[src/rtl/q2_lcd.sv]
// q2_lcd: memory-mapped HD44780-style LCD write port plus debounced keypad
// read port for the q2 CPU bus. CPU writes are queued in a small FIFO and
// played out with enable-pulse and settle timing after a fixed init sequence.

// One debounced key bit: the output follows the synchronised input only after
// DB_CYCLES consecutive samples that differ from the current output.
module q2_lcd_key_lane #(
  parameter int DB_CYCLES = 4
) (
  input  logic clk,
  input  logic rst,
  input  logic key_s,
  output logic key_db
);
  localparam int CW = $clog2(DB_CYCLES + 1);
  logic [CW-1:0] cnt;

  // Count agreeing-but-different samples; any sample equal to the current
  // output is a glitch back and restarts the count.
  always_ff @(posedge clk) begin
    if (rst) begin
      cnt    <= '0;
      key_db <= 1'b1;
    end else if (key_s == key_db) begin
      cnt <= '0;
    end else if (cnt == CW'(DB_CYCLES - 1)) begin
      key_db <= key_s;
      cnt    <= '0;
    end else begin
      cnt <= cnt + 1'b1;
    end
  end
endmodule

module q2_lcd #(
  parameter logic [11:0] IO_ADDR   = 12'hFFF,
  parameter int          E_CYCLES  = 2,
  parameter int          CMD_WAIT  = 4,
  parameter int          CLR_WAIT  = 100,
  parameter int          INIT_WAIT = 200,
  parameter int          DB_CYCLES = 4,
  parameter int          FIFO_LOG2 = 2
) (
  input  logic        clk,
  input  logic        rst,
  input  logic [11:0] abus,
  input  logic [11:0] dbus_in,
  input  logic        wrm,
  input  logic        rdm,
  output logic [11:0] dbus_out,
  output logic        dbus_oe,
  input  logic [3:0]  key_n,
  output logic        lcd_rs,
  output logic        lcd_e,
  output logic [7:0]  lcd_d,
  output logic        busy,
  output logic        overflow
);
  localparam int NUM_LANES = 4;
  localparam int DEPTH     = 1 << FIFO_LOG2;

  typedef enum logic [2:0] {INIT_DLY, INIT_CMD, IDLE, SETUP, PULSE, SETTLE} state_t;

  // ---------------- keypad ----------------
  logic [NUM_LANES-1:0] key_s1, key_s2, key_db;

  // Two-flop synchroniser for the asynchronous key inputs.
  always_ff @(posedge clk) begin
    if (rst) begin
      key_s1 <= '1;
      key_s2 <= '1;
    end else begin
      key_s1 <= key_n;
      key_s2 <= key_s1;
    end
  end

  for (genvar gi = 0; gi < NUM_LANES; gi++) begin : g_key
    q2_lcd_key_lane #(.DB_CYCLES(DB_CYCLES)) u_key (
      .clk    (clk),
      .rst    (rst),
      .key_s  (key_s2[gi]),
      .key_db (key_db[gi])
    );
  end

  assign dbus_out = {8'hFF, key_db};
  assign dbus_oe  = rdm && (abus == IO_ADDR);

  // ---------------- write capture + FIFO ----------------
  logic                 wrm_q;
  logic [8:0]           fifo_mem [DEPTH];
  logic [FIFO_LOG2-1:0] wr_ptr, rd_ptr;
  logic [FIFO_LOG2:0]   fifo_cnt;
  logic                 fifo_full, fifo_empty;
  logic                 push_req, push_ok, pop;
  logic [8:0]           wr_entry;
  logic                 unused_dbus;
  state_t               state;

  // Count never exceeds DEPTH, so its top bit alone means full.
  assign fifo_full  = fifo_cnt[FIFO_LOG2];
  assign fifo_empty = (fifo_cnt == '0);
  assign push_req   = wrm && !wrm_q && (abus == IO_ADDR);
  assign pop        = (state == IDLE) && !fifo_empty;
  // A pop in the same cycle frees the slot, so a full FIFO still accepts.
  assign push_ok    = push_req && (!fifo_full || pop);
  // Entry is {RS, D}: bit8 clear means character data (RS=1).
  assign wr_entry   = {~dbus_in[8], dbus_in[7:0]};
  assign unused_dbus = ^dbus_in[11:9];

  // Storage array; contents are don't-care until written.
  always_ff @(posedge clk) begin
    if (push_ok) fifo_mem[wr_ptr] <= wr_entry;
  end

  // Pointers, occupancy, strobe edge detect and the sticky drop flag.
  always_ff @(posedge clk) begin
    if (rst) begin
      wrm_q    <= 1'b0;
      wr_ptr   <= '0;
      rd_ptr   <= '0;
      fifo_cnt <= '0;
      overflow <= 1'b0;
    end else begin
      wrm_q <= wrm;
      if (push_ok) wr_ptr <= wr_ptr + 1'b1;
      if (pop)     rd_ptr <= rd_ptr + 1'b1;
      case ({push_ok, pop})
        2'b10:   fifo_cnt <= fifo_cnt + 1'b1;
        2'b01:   fifo_cnt <= fifo_cnt - 1'b1;
        default: fifo_cnt <= fifo_cnt;
      endcase
      if (push_req && !push_ok) overflow <= 1'b1;
    end
  end

  // ---------------- LCD sequencer ----------------
  logic [15:0] cnt;
  logic [15:0] settle_last;
  logic [1:0]  init_idx;
  logic        in_init;
  logic        cur_rs;
  logic [7:0]  cur_d;

  function automatic logic [7:0] init_cmd(input logic [1:0] i);
    case (i)
      2'd0:    return 8'h38;  // 8-bit, 2 lines, 5x8
      2'd1:    return 8'h0C;  // display on, cursor off
      2'd2:    return 8'h06;  // increment, no shift
      default: return 8'h01;  // clear
    endcase
  endfunction

  // Clear and home need the long settle; everything else the short one.
  assign settle_last = (!cur_rs && (cur_d == 8'h01 || cur_d == 8'h02)) ?
                       16'(CLR_WAIT - 1) : 16'(CMD_WAIT - 1);

  assign busy = in_init || fifo_full;

  // Transfer sequencer: outputs are registered and follow the state by one
  // clock, so SETUP presents RS/D and PULSE raises E on its first edge.
  always_ff @(posedge clk) begin
    if (rst) begin
      state    <= INIT_DLY;
      cnt      <= '0;
      in_init  <= 1'b1;
      init_idx <= '0;
      cur_rs   <= 1'b0;
      cur_d    <= '0;
      lcd_rs   <= 1'b0;
      lcd_d    <= '0;
      lcd_e    <= 1'b0;
    end else begin
      case (state)
        INIT_DLY: begin
          if (cnt == 16'(INIT_WAIT - 1)) begin
            cnt   <= '0;
            state <= INIT_CMD;
          end else begin
            cnt <= cnt + 16'd1;
          end
        end
        INIT_CMD: begin
          cur_rs   <= 1'b0;
          cur_d    <= init_cmd(init_idx);
          init_idx <= init_idx + 2'd1;  // wraps to 0 after the last command
          state    <= SETUP;
        end
        IDLE: begin
          if (!fifo_empty) begin
            {cur_rs, cur_d} <= fifo_mem[rd_ptr];
            state           <= SETUP;
          end
        end
        SETUP: begin
          lcd_rs <= cur_rs;
          lcd_d  <= cur_d;
          lcd_e  <= 1'b0;
          cnt    <= '0;
          state  <= PULSE;
        end
        PULSE: begin
          lcd_e <= 1'b1;
          if (cnt == 16'(E_CYCLES - 1)) begin
            cnt   <= '0;
            state <= SETTLE;
          end else begin
            cnt <= cnt + 16'd1;
          end
        end
        SETTLE: begin
          lcd_e <= 1'b0;
          if (cnt == settle_last) begin
            cnt <= '0;
            if (in_init && init_idx != 2'd0) begin
              state <= INIT_CMD;
            end else begin
              in_init <= 1'b0;
              state   <= IDLE;
            end
          end else begin
            cnt <= cnt + 16'd1;
          end
        end
        default: state <= INIT_DLY;
      endcase
    end
  end
endmodule

[config.mk]
export PLATFORM = asap7
export DESIGN_NAME = q2_lcd
export DESIGN_NICKNAME = d
export VERILOG_FILES = /design/src/rtl/q2_lcd.sv
export SDC_FILE = /design/constraint.sdc
export NUM_CORES = 1
export LEC_CHECK = 0
export ABC_AREA = 1
export BUFFER_PORTS_ARGS = -buffer_cell BUFx2_ASAP7_75t_R
export CORE_MARGIN = 3
export CORE_UTILIZATION = 34
export CORNER = BC
export CTS_BUF_LIST = BUFx8_ASAP7_75t_R BUFx16f_ASAP7_75t_R
export DETAILED_ROUTE_END_ITERATION = 10
export PLACE_DENSITY = 0.6
export SYNTH_ARGS = -nofsm -noshare
export SYNTH_HDL_FRONTEND = slang
export SYNTH_SLANG_ARGS = --single-unit
[constraint.sdc]
# times in ps, capacitances in fF
create_clock -name clk -period 285 [get_ports clk]
set_clock_uncertainty 20 [all_clocks]
set_input_delay 14.25 -clock clk [delete_from_list [all_inputs] [get_ports clk]]
set_output_delay 14.25 -clock clk [all_outputs]
set_load 2 [all_outputs]
[asap7_excerpts/config.mk]
# Some lines of asap7/config.mk
# The design's config.mk overrides what is set with ?=.
export DONT_USE_CELLS          = *x1p*_ASAP7* *xp*_ASAP7*
export DONT_USE_CELLS          += SDF* ICG*
export IO_PLACER_H             ?= M4
export IO_PLACER_V             ?= M5
export PLACE_DENSITY ?= 0.60
export MIN_ROUTING_LAYER       ?= M2
export MIN_CLK_ROUTING_LAYER   ?= M4
export MAX_ROUTING_LAYER       ?= M7
[asap7_excerpts/tech.lef]
# Some lines of asap7/lef/asap7_tech_1x_201209.lef
LAYER M2
  TYPE ROUTING ;
  DIRECTION HORIZONTAL ;
  WIDTH 0.018 ;
  PITCH 0.045 0.036 ;
END M2
LAYER M3
  TYPE ROUTING ;
  DIRECTION VERTICAL ;
  PITCH 0.036 ;
  WIDTH 0.018 ;
END M3
LAYER M4
  TYPE ROUTING ;
  DIRECTION HORIZONTAL ;
  PITCH 0.048 ;
  WIDTH 0.024 ;
END M4
LAYER M5
  TYPE ROUTING ;
  DIRECTION VERTICAL ;
  PITCH 0.048 ;
  WIDTH 0.024 ;
END M5
LAYER M6
  TYPE ROUTING ;
  DIRECTION HORIZONTAL ;
  PITCH 0.064 ;
  WIDTH 0.032 ;
END M6
LAYER M7
  TYPE ROUTING ;
  DIRECTION VERTICAL ;
  PITCH 0.064 ;
  WIDTH 0.032 ;
  TYPE ROUTING ;
  DIRECTION VERTICAL ;
END M7
# Some lines of asap7/lef/asap7sc7p5t_28_R_1x_220121a.lef
SITE asap7sc7p5t
  CLASS CORE ;
  SIZE 0.054 BY 0.270 ;
END asap7sc7p5t
[asap7_excerpts/setRC.tcl]
# Some lines of asap7/setRC.tcl
# kohm/um and fF/um, for estimates until the routed wires are extracted.
set_layer_rc -layer M2 -resistance 4.62311E-02 -capacitance 1.84542E-01
set_layer_rc -layer M3 -resistance 3.63251E-02 -capacitance 1.53955E-01
set_layer_rc -layer M4 -resistance 2.03083E-02 -capacitance 1.89434E-01
set_layer_rc -layer M5 -resistance 1.93005E-02 -capacitance 1.71593E-01
set_layer_rc -layer M6 -resistance 1.18619E-02 -capacitance 1.76146E-01
set_layer_rc -layer M7 -resistance 1.25311E-02 -capacitance 1.47030E-01
set_wire_rc -signal -resistance 3.23151E-02 -capacitance 1.73323E-01
set_wire_rc -clock -resistance 5.13971E-02 -capacitance 1.44549E-01
[asap7_excerpts/cells.lib]
/* Excerpt of the cell library that the flow read, with its values unchanged. Cells: for some kinds
   of gate, the type with the most instances after synthesis. It also covers part of the worst setup
   path after layout. Delay tables are given for some arcs of that path. All files have the units
   and conditions of the first. Everything else is left out. */
/* asap7/lib/NLDM/asap7sc7p5t_AO_RVT_FF_nldm_211120.lib.gz */
library (asap7sc7p5t_AO_RVT_FF_nldm_211120) {
  delay_model : table_lookup;
  capacitive_load_unit (1,ff);
  leakage_power_unit : "1pW";
  time_unit : "1ps";
  voltage_unit : "1V";
  nom_temperature : 0;
  nom_voltage : 0.77;
  operating_conditions (PVT_0P77V_0C) {
    process : 1;
    temperature : 0;
    voltage : 0.77;
  }
  cell (AO21x1_ASAP7_75t_R) {
    area : 0.08748;
    leakage_power () {
      value : 82.0151;
    }
    pin (Y) {
      direction : output;
      function : "(A1 * A2) + (B)";
      max_capacitance : 46.08;
    }
    pin (A1) {
      direction : input;
      capacitance : 0.620008;
    }
    pin (A2) {
      direction : input;
      capacitance : 0.634173;
    }
    pin (B) {
      direction : input;
      capacitance : 0.634463;
    }
  }
}
/* asap7/lib/NLDM/asap7sc7p5t_INVBUF_RVT_FF_nldm_220122.lib.gz */
library (asap7sc7p5t_INVBUF_RVT_FF_nldm_211120) {
  lu_table_template (delay_template_7x7_x1) {
    variable_1 : input_net_transition;
    variable_2 : total_output_net_capacitance;
  }
  cell (BUFx2_ASAP7_75t_R) {
    area : 0.0729;
    pin (Y) {
      direction : output;
      function : "A";
      max_capacitance : 92.16;
      timing () {
        related_pin : "A";
        timing_sense : positive_unate;
        timing_type : combinational;
        cell_rise (delay_template_7x7_x1) {
          index_1 ("5, 10, 20, 40, 80, 160, 320");
          index_2 ("1.44, 2.88, 5.76, 11.52, 23.04, 46.08, 92.16");
          values ( \
            "12.833, 15.1458, 19.2469, 27.0069, 42.2618, 72.6543, 133.354", \
            "14.375, 16.6819, 20.7855, 28.5441, 43.7948, 74.1835, 134.892", \
            "17.1077, 19.4002, 23.4934, 31.2509, 46.5124, 76.8973, 137.61", \
            "20.8177, 23.184, 27.2907, 35.1222, 50.3904, 80.7705, 141.482", \
            "25.6039, 28.1015, 32.3042, 40.0777, 55.4388, 85.8452, 146.558", \
            "31.6728, 34.398, 38.8072, 46.5747, 61.8341, 92.0182, 152.527", \
            "38.4882, 41.6179, 46.4592, 54.3858, 69.8277, 100.137, 160.306" \
          );
        }
      }
    }
    pin (A) {
      direction : input;
      capacitance : 0.577042;
    }
  }
  cell (INVx1_ASAP7_75t_R) {
    area : 0.04374;
    leakage_power () {
      value : 32.6162;
    }
    pin (Y) {
      direction : output;
      function : "!A";
      max_capacitance : 46.08;
    }
    pin (A) {
      direction : input;
      capacitance : 0.683716;
    }
  }
}
/* asap7/lib/NLDM/asap7sc7p5t_OA_RVT_FF_nldm_211120.lib.gz */
library (asap7sc7p5t_OA_RVT_FF_nldm_211120) {
  lu_table_template (delay_template_7x7_x1) {
    variable_1 : input_net_transition;
    variable_2 : total_output_net_capacitance;
  }
  cell (OAI21x1_ASAP7_75t_R) {
    area : 0.11664;
    pin (Y) {
      direction : output;
      function : "(!A1 * !A2) + (!B)";
      max_capacitance : 46.08;
      timing () {
        related_pin : "A2";
        timing_sense : negative_unate;
        timing_type : combinational;
        cell_rise (delay_template_7x7_x1) {
          index_1 ("5, 10, 20, 40, 80, 160, 320");
          index_2 ("0.72, 1.44, 2.88, 5.76, 11.52, 23.04, 46.08");
          values ( \
            "7.62249, 9.5004, 13.1941, 20.5259, 35.1274, 64.3086, 122.646", \
            "8.79694, 10.7015, 14.4116, 21.754, 36.3768, 65.5727, 123.861", \
            "10.6223, 12.7978, 16.8088, 24.1873, 38.8103, 68.0325, 126.366", \
            "13.2696, 15.9262, 20.5735, 28.794, 43.4584, 72.717, 131.206", \
            "17.2274, 20.5181, 26.2519, 36.0986, 52.9224, 82.4706, 140.835", \
            "23.354, 27.4966, 34.5892, 46.7621, 66.4664, 100.974, 160.968", \
            "32.9131, 38.2257, 47.4283, 62.7154, 87.3468, 128.026, 197.173" \
          );
        }
      }
    }
    pin (A1) {
      direction : input;
      capacitance : 1.23921;
    }
    pin (A2) {
      direction : input;
      capacitance : 1.07892;
    }
    pin (B) {
      direction : input;
      capacitance : 1.37889;
    }
  }
}
/* asap7/lib/NLDM/asap7sc7p5t_SIMPLE_RVT_FF_nldm_211120.lib.gz */
library (asap7sc7p5t_SIMPLE_RVT_FF_nldm_250407) {
  lu_table_template (delay_template_7x7) {
    variable_1 : input_net_transition;
    variable_2 : total_output_net_capacitance;
  }
  cell (NOR2x1_ASAP7_75t_R) {
    area : 0.08748;
    cell_leakage_power : 45.8729;
    leakage_power () {
      value : 45.8729;
    }
    pin (Y) {
      direction : output;
      function : "(!A * !B)";
      max_capacitance : 46.08;
      timing () {
        related_pin : "A";
        timing_sense : negative_unate;
        timing_type : combinational;
        cell_rise (delay_template_7x7) {
          index_1 ("5, 10, 20, 40, 80, 160, 320");
          index_2 ("0.72, 1.44, 2.88, 5.76, 11.52, 23.04, 46.08");
          values ( \
            "6.86443, 8.7756, 12.5136, 19.903, 34.6269, 64.0376, 122.84", \
            "8.09743, 10.0696, 13.8263, 21.2394, 35.9857, 65.4102, 124.214", \
            "9.68593, 12.0373, 16.2116, 23.694, 38.4751, 67.9067, 126.715", \
            "11.8207, 14.7139, 19.708, 28.227, 43.2802, 72.8003, 131.671", \
            "14.3046, 18.1744, 24.5239, 34.8944, 52.2046, 82.3969, 141.324", \
            "17.0951, 22.3245, 30.7872, 44.084, 65.2124, 100.05, 160.623", \
            "20.6172, 27.5904, 38.7637, 56.2782, 83.3718, 126.063, 195.986" \
          );
        }
      }
    }
    pin (A) {
      direction : input;
      capacitance : 1.08944;
    }
    pin (B) {
      direction : input;
      capacitance : 1.10419;
    }
  }
}
/* asap7/lib/NLDM/asap7sc7p5t_SEQ_RVT_FF_nldm_220123.lib */
library (asap7sc7p5t_SEQ_RVT_FF_nldm_220123) {
  cell (DFFHQNx1_ASAP7_75t_R) {
    area : 0.2916;
    leakage_power () {
      value : 150.698;
    }
    pin (QN) {
      direction : output;
      function : "IQN";
      max_capacitance : 46.08;
    }
    pin (CLK) {
      direction : input;
      capacitance : 0.52201;
    }
    pin (D) {
      direction : input;
      capacitance : 0.62135;
    }
    ff (IQN,IQNN) {
      clocked_on : "CLK";
      next_state : "!D";
    }
  }
}
# Use of the excerpt's cells after synthesis
# synth_cells_by_type
cell,n,area_um2
DFFHQNx1,112,32.659
INVx1,89,3.893
AO21x1,84,7.348
NOR2x1,62,5.424
OAI21x1,52,6.065
BUFx2,29,2.114
other types (29),225,23.678
total,653,81.181

# Cell delays on the worst setup path of the routed design
# With extracted wires. A load is pins plus wire; the timer also models wire resistance, so a delay can differ from the table's value at that load.
# layout_launch
path_kind,reg-to-reg
launch_clock_arrival_ps,42.9
# layout_arcs
cell,arc,edge_in_out,wire_delay_in_ps,input_slew_ps,load_fF,arc_delay_ps,out_arrival_ps
DFFHQNx1,CLK to QN,rise to fall,0.0,15.9,4.75,50.2,93.0
INVx2,A to Y,fall to rise,0.5,35.6,1.86,11.4,105.0
AND3x1,A to Y,rise to rise,0.1,13.9,4.75,30.1,135.2
NOR2x1,B to Y,rise to fall,1.0,34.4,2.47,17.2,153.3
NOR2x1,A to Y,fall to rise,0.3,23.9,3.88,19.3,172.9
BUFx3,A to Y,rise to rise,0.6,28.1,14.20,27.5,201.1
NAND2x1,B to Y,rise to fall,4.7,36.9,12.60,38.1,243.8
OAI21x1,A2 to Y,fall to rise,1.4,67.3,0.72,16.0,261.3
BUFx2,A to Y,rise to rise,0.1,18.8,0.80,15.8,277.1
# layout_path_end
arrival_time_ps,277.1
t_required_ps,301.1
setup_slack_ps,24.0

==> summary.md <==
| Metric | Value |
|---|---|
| Setup slack, reg-to-reg | 24 ps |
| Worst R2R Start | state[1]$_SDFFE_PP0P_ |
| DR vias | 5429 |
| Max-cap violation count | 0 |
| Ports | 57 |
| Total power | 1057 uW |
| Antenna Cells | 0 |
| Worst Setup Path Type | reg -> reg |
| Share of cells above drive strength 1 | 0.3106 |
| Area of the multi-input gates | 41.49 um2 |
| Slowest CP cell | DFFHQNx1 |
| Static Leakage | 0.06114 uW |
| Worst hold path type | in -> reg |
| Die ar. | 460.2 um2 |
| Post-Synthesis Cells | 653 |
| Row cnt | 56 |
| Pre-antenna DRT Iters | 4 |
| Worst slew pin tran | 89.24 ps |
| FF-to-FF End | fifo_mem[3][5]$_DFFE_PP_ |
| CP Max Fanout | 17 |
| Final Wtd Congestion | 0.5348 |
| Sequential cell area fraction in the yosys report | 0.4023 |
| Run status | finished, final reports clean |
| Pin count of the biggest net entering global routing | 26 |
| WP data arrival | 277 ps |
| Routed WL | 1568 um |
| CTS Buf Count | 9 |
| Mapped Avg Cell Area | 0.1243 um2 |
| Placed insts | 797 |
| Max Buffers Root-to-Sink | 2 |
| Worst setup SP type | flop |
| R2R depth | 8 |
| CP Depth | 8 |
| Hold Worst Slack | 2.124 ps |
| Worst-Skew Late Latency | 45 ps |
| # H-tree levels | 3 |
| Final Cycle Share | 0.9159 |
| Layout filler cell count | 1119 |
| CTS Sinks | 112 |
| RSZ-0062 raised after global routing | no |
| Crit path to | fifo_mem[3][5]$_DFFE_PP_ |
| Nets | 790 |
| Finished Cell Area | 93.95 um2 |
| First-pass GRT wire length | 2515 um |
| Number of DRC markers in iteration 0 | 60 |
| CORE AREA | 232.7 um2 |
| Reg area | 32.66 um2 |
| Most frequent CP cell | NOR2x1 |
| CP cell instances | INVx2 -> AND3x1 -> NOR2x1 -> NOR2x1 -> BUFx3 -> NAND2x1 -> OAI21x1 -> BUFx2 |
| Die width | 21.45 um |
| Aggregate negative setup slack | 0 ps |
| Synthesis Warnings | 1 |
| Placed Area | 86.65 um2 |
| Fin. Hold Viols | 0 |
| Distinct cells, synth | 35 |
| Synthesis-to-finish area growth | 15.73% |
| Global-route usage over all layers | 0.04160 |
| Antenna viol nets, final | 0 |
| Vias per cell | 6.205 |
| Max-slew violations | 0 |
| CTS tree | done |
| Worst VDD drop | 5.550 mV |
| CTS Root Cell | BUFx8 |
| Wire length per cell | 1.792 um |
| Clock transition at the registers of the reported paths | 17 ps |
| Die Ht | 21.45 um |
| Synthesized area | 81.18 um2 |
| Max stage delay on crit path | 50 ps |
| CP delay by family, top | simple AND/OR/NAND/NOR gates |
| Hold Path Origin | rst |
| Initial core utilization | 0.3489 |
| Final setup viols | 0 |
| DP HPWL | 1184 um |
| CP startpoint | state[1]$_SDFFE_PP0P_ |
| Vias in the first global route | 5297 |
| Global route overflow | 0 |
| Max Clk Rate | 3.831 GHz |
| Synth Register Bits | 112 |
| CP Data Required Time | 301 ps |
| Port-buffer cells | 45 |
| Min Tclk post-route | 261.0 ps |
| Pwr/cell area | 11250 nW/um2 |
| CP bufs+invs | 3 |
| Crit path capture type | flop |
| DRC viols | 0 |
| Slew HR | 0.7211 |
| Non-Filler Instances | 875 |
==> sequential cells by signal, indices dropped and copies added, names as in the netlist, 4 cells and up, named ones only <==
signal / count
g_key.u_key.key_db: 4
key_s1: 4
cur_d: 8
key_s2: 4
lcd_d: 8
fifo_mem: 36
g_key.u_key.cnt: 12
cnt: 16
==> kinds of logic (layout without fill, tap and decap cells) <==
kind of cell / Yosys count / after routing / synth area share
other: 1 / 8 / 0.0005388
XOR/XNOR: 8 / 8 / 0.01598
flip-flops: 112 / 112 / 0.4023
AND/OR/NAND/NOR: 197 / 197 / 0.2347
AO/OA/AOI/OAI: 204 / 204 / 0.2604
buffers and inverters: 131 / 234 / 0.08603
==> tightest hold or removal path, delay by kind of cell <==
family	cells	cell delay [ps]
AND/OR/NAND/NOR	1	9
buffers and inverters	4	55
==> cells in the final DEF (no fill, tap or decap), drive strengths merged <==
cell | synthesis | final
INV | 98 | 103
OR2 | 6 | 6
OA21 | 32 | 32
AOI221 | 2 | 2
NAND2 | 50 | 50
AND4 | 7 | 7
BUF | 33 | 129
NOR2 | 65 | 65
NOR3 | 7 | 7
TIEHI | 1 | 8
AOI211 | 1 | 1
OAI21 | 52 | 52
XNOR2 | 3 | 3
NAND3 | 9 | 9
AO32 | 3 | 3
DFFHQN | 112 | 112
AO21 | 84 | 84
AND3 | 13 | 13
OR4 | 1 | 1
CKINVDC | 0 | 2
OR3 | 2 | 2
AND2 | 37 | 37
XOR2 | 5 | 5
AOI21 | 26 | 26
OA211 | 3 | 3
AO221 | 1 | 1
==> what timing repair did <==
action	CTS	global route
setup endpoints to repair	0	0
setup buffers	0	0
hold buffers	62	0
resized for setup	0	0
endpoints found under the hold margin	63	0
==> cells in the mapped netlist <==
| cell | n | area share |
|---|---|---|
| OR3x1 | 2 | 0.0022 |
| OR2x2 | 6 | 0.0065 |
| XOR2x1 | 1 | 0.0022 |
| BUFx3 | 3 | 0.0032 |
| AND4x1 | 7 | 0.0088 |
| XNOR2x2 | 3 | 0.0059 |
| NAND3x1 | 8 | 0.016 |
| AO32x1 | 3 | 0.0043 |
| XOR2x2 | 4 | 0.0079 |
| INVx1 | 89 | 0.048 |
| NAND2x2 | 2 | 0.0036 |
| AND3x4 | 1 | 0.0025 |
| BUFx2 | 29 | 0.026 |
| TIEHIx1 | 1 | 0.00054 |
| NOR3x1 | 7 | 0.014 |
| AND2x2 | 37 | 0.040 |
| OA21x2 | 32 | 0.040 |
| DFFHQNx1 | 112 | 0.40 |
| INVx3 | 1 | 0.00090 |
| INVx4 | 1 | 0.0011 |
| NOR2x1 | 62 | 0.067 |
| OR4x1 | 1 | 0.0013 |
| OA211x2 | 3 | 0.0043 |
| NAND3x2 | 1 | 0.0036 |
| AND3x1 | 12 | 0.013 |
| AO21x1 | 84 | 0.091 |
| OAI21x1 | 52 | 0.075 |
| BUFx6f | 1 | 0.0018 |
| NAND2x1 | 48 | 0.052 |
| NOR2x2 | 3 | 0.0054 |
| AOI211x1 | 1 | 0.0022 |
| INVx2 | 7 | 0.0050 |
| AOI21x1 | 26 | 0.037 |
| AOI221x1 | 2 | 0.0050 |
| AO221x1 | 1 | 0.0018 |
==> worst min path at each step <==
stage                     cells past startpoint                  endpoint  slack, ps
final                                         5      key_s2[3]$_SDFF_PP1_          2
after global routing                          5      key_s2[2]$_SDFF_PP1_          4
after CTS                                     6  fifo_mem[3][3]$_DFFE_PP_        0.8
after detailed placement                      2  fifo_mem[2][8]$_DFFE_PP_          9
after global placement                        2  fifo_mem[1][8]$_DFFE_PP_          9
after floorplan                               1  fifo_mem[1][8]$_DFFE_PP_        -10
==> where the power goes <==
| part | leakage [uW] | internal [uW] | switching (uW) |
|---|---|---|---|
| Combinational | 0.0424 | 32.7 | 29.9 |
| Clock | 0.00201 | 166 | 230 |
| Sequential | 0.0167 | 594 | 3.90 |
==> metal layers <==
layer  GRT usage  routed length (um)  up-vias
M1             -                   -     2297
M2       0.09037                 647     2904
M3       0.08014                 724      194
M4       0.02230                 160       34
M5      0.009985                  35        0
M6             0                   0        0
M7             0                   0        -
==> through the flow <==
stage | util | setup WS (ps)
6_report | 0.4038 | 23.98
5_1_grt | 0.4038 | 15.84
4_1_cts | 0.4038 | 29.55
3_5_place_dp | 0.3724 | 35.45
3_3_place_gp | 0.3724 | 37.36
2_1_floorplan | - | 51.04
==> final cells by class <==
type                            instances  share of cell area
Timing Repair Buffer                  120             0.09513
Clock inverter                          7             0.01288
Tie cell                                8            0.003724
Multi-Input combinational cell        409              0.4417
Sequential cell                       112              0.3476
Clock buffer                            9             0.01676
Tap cell                              112             0.03476
Inverter                               98             0.04749
Power figures use the tool's default switching activity.
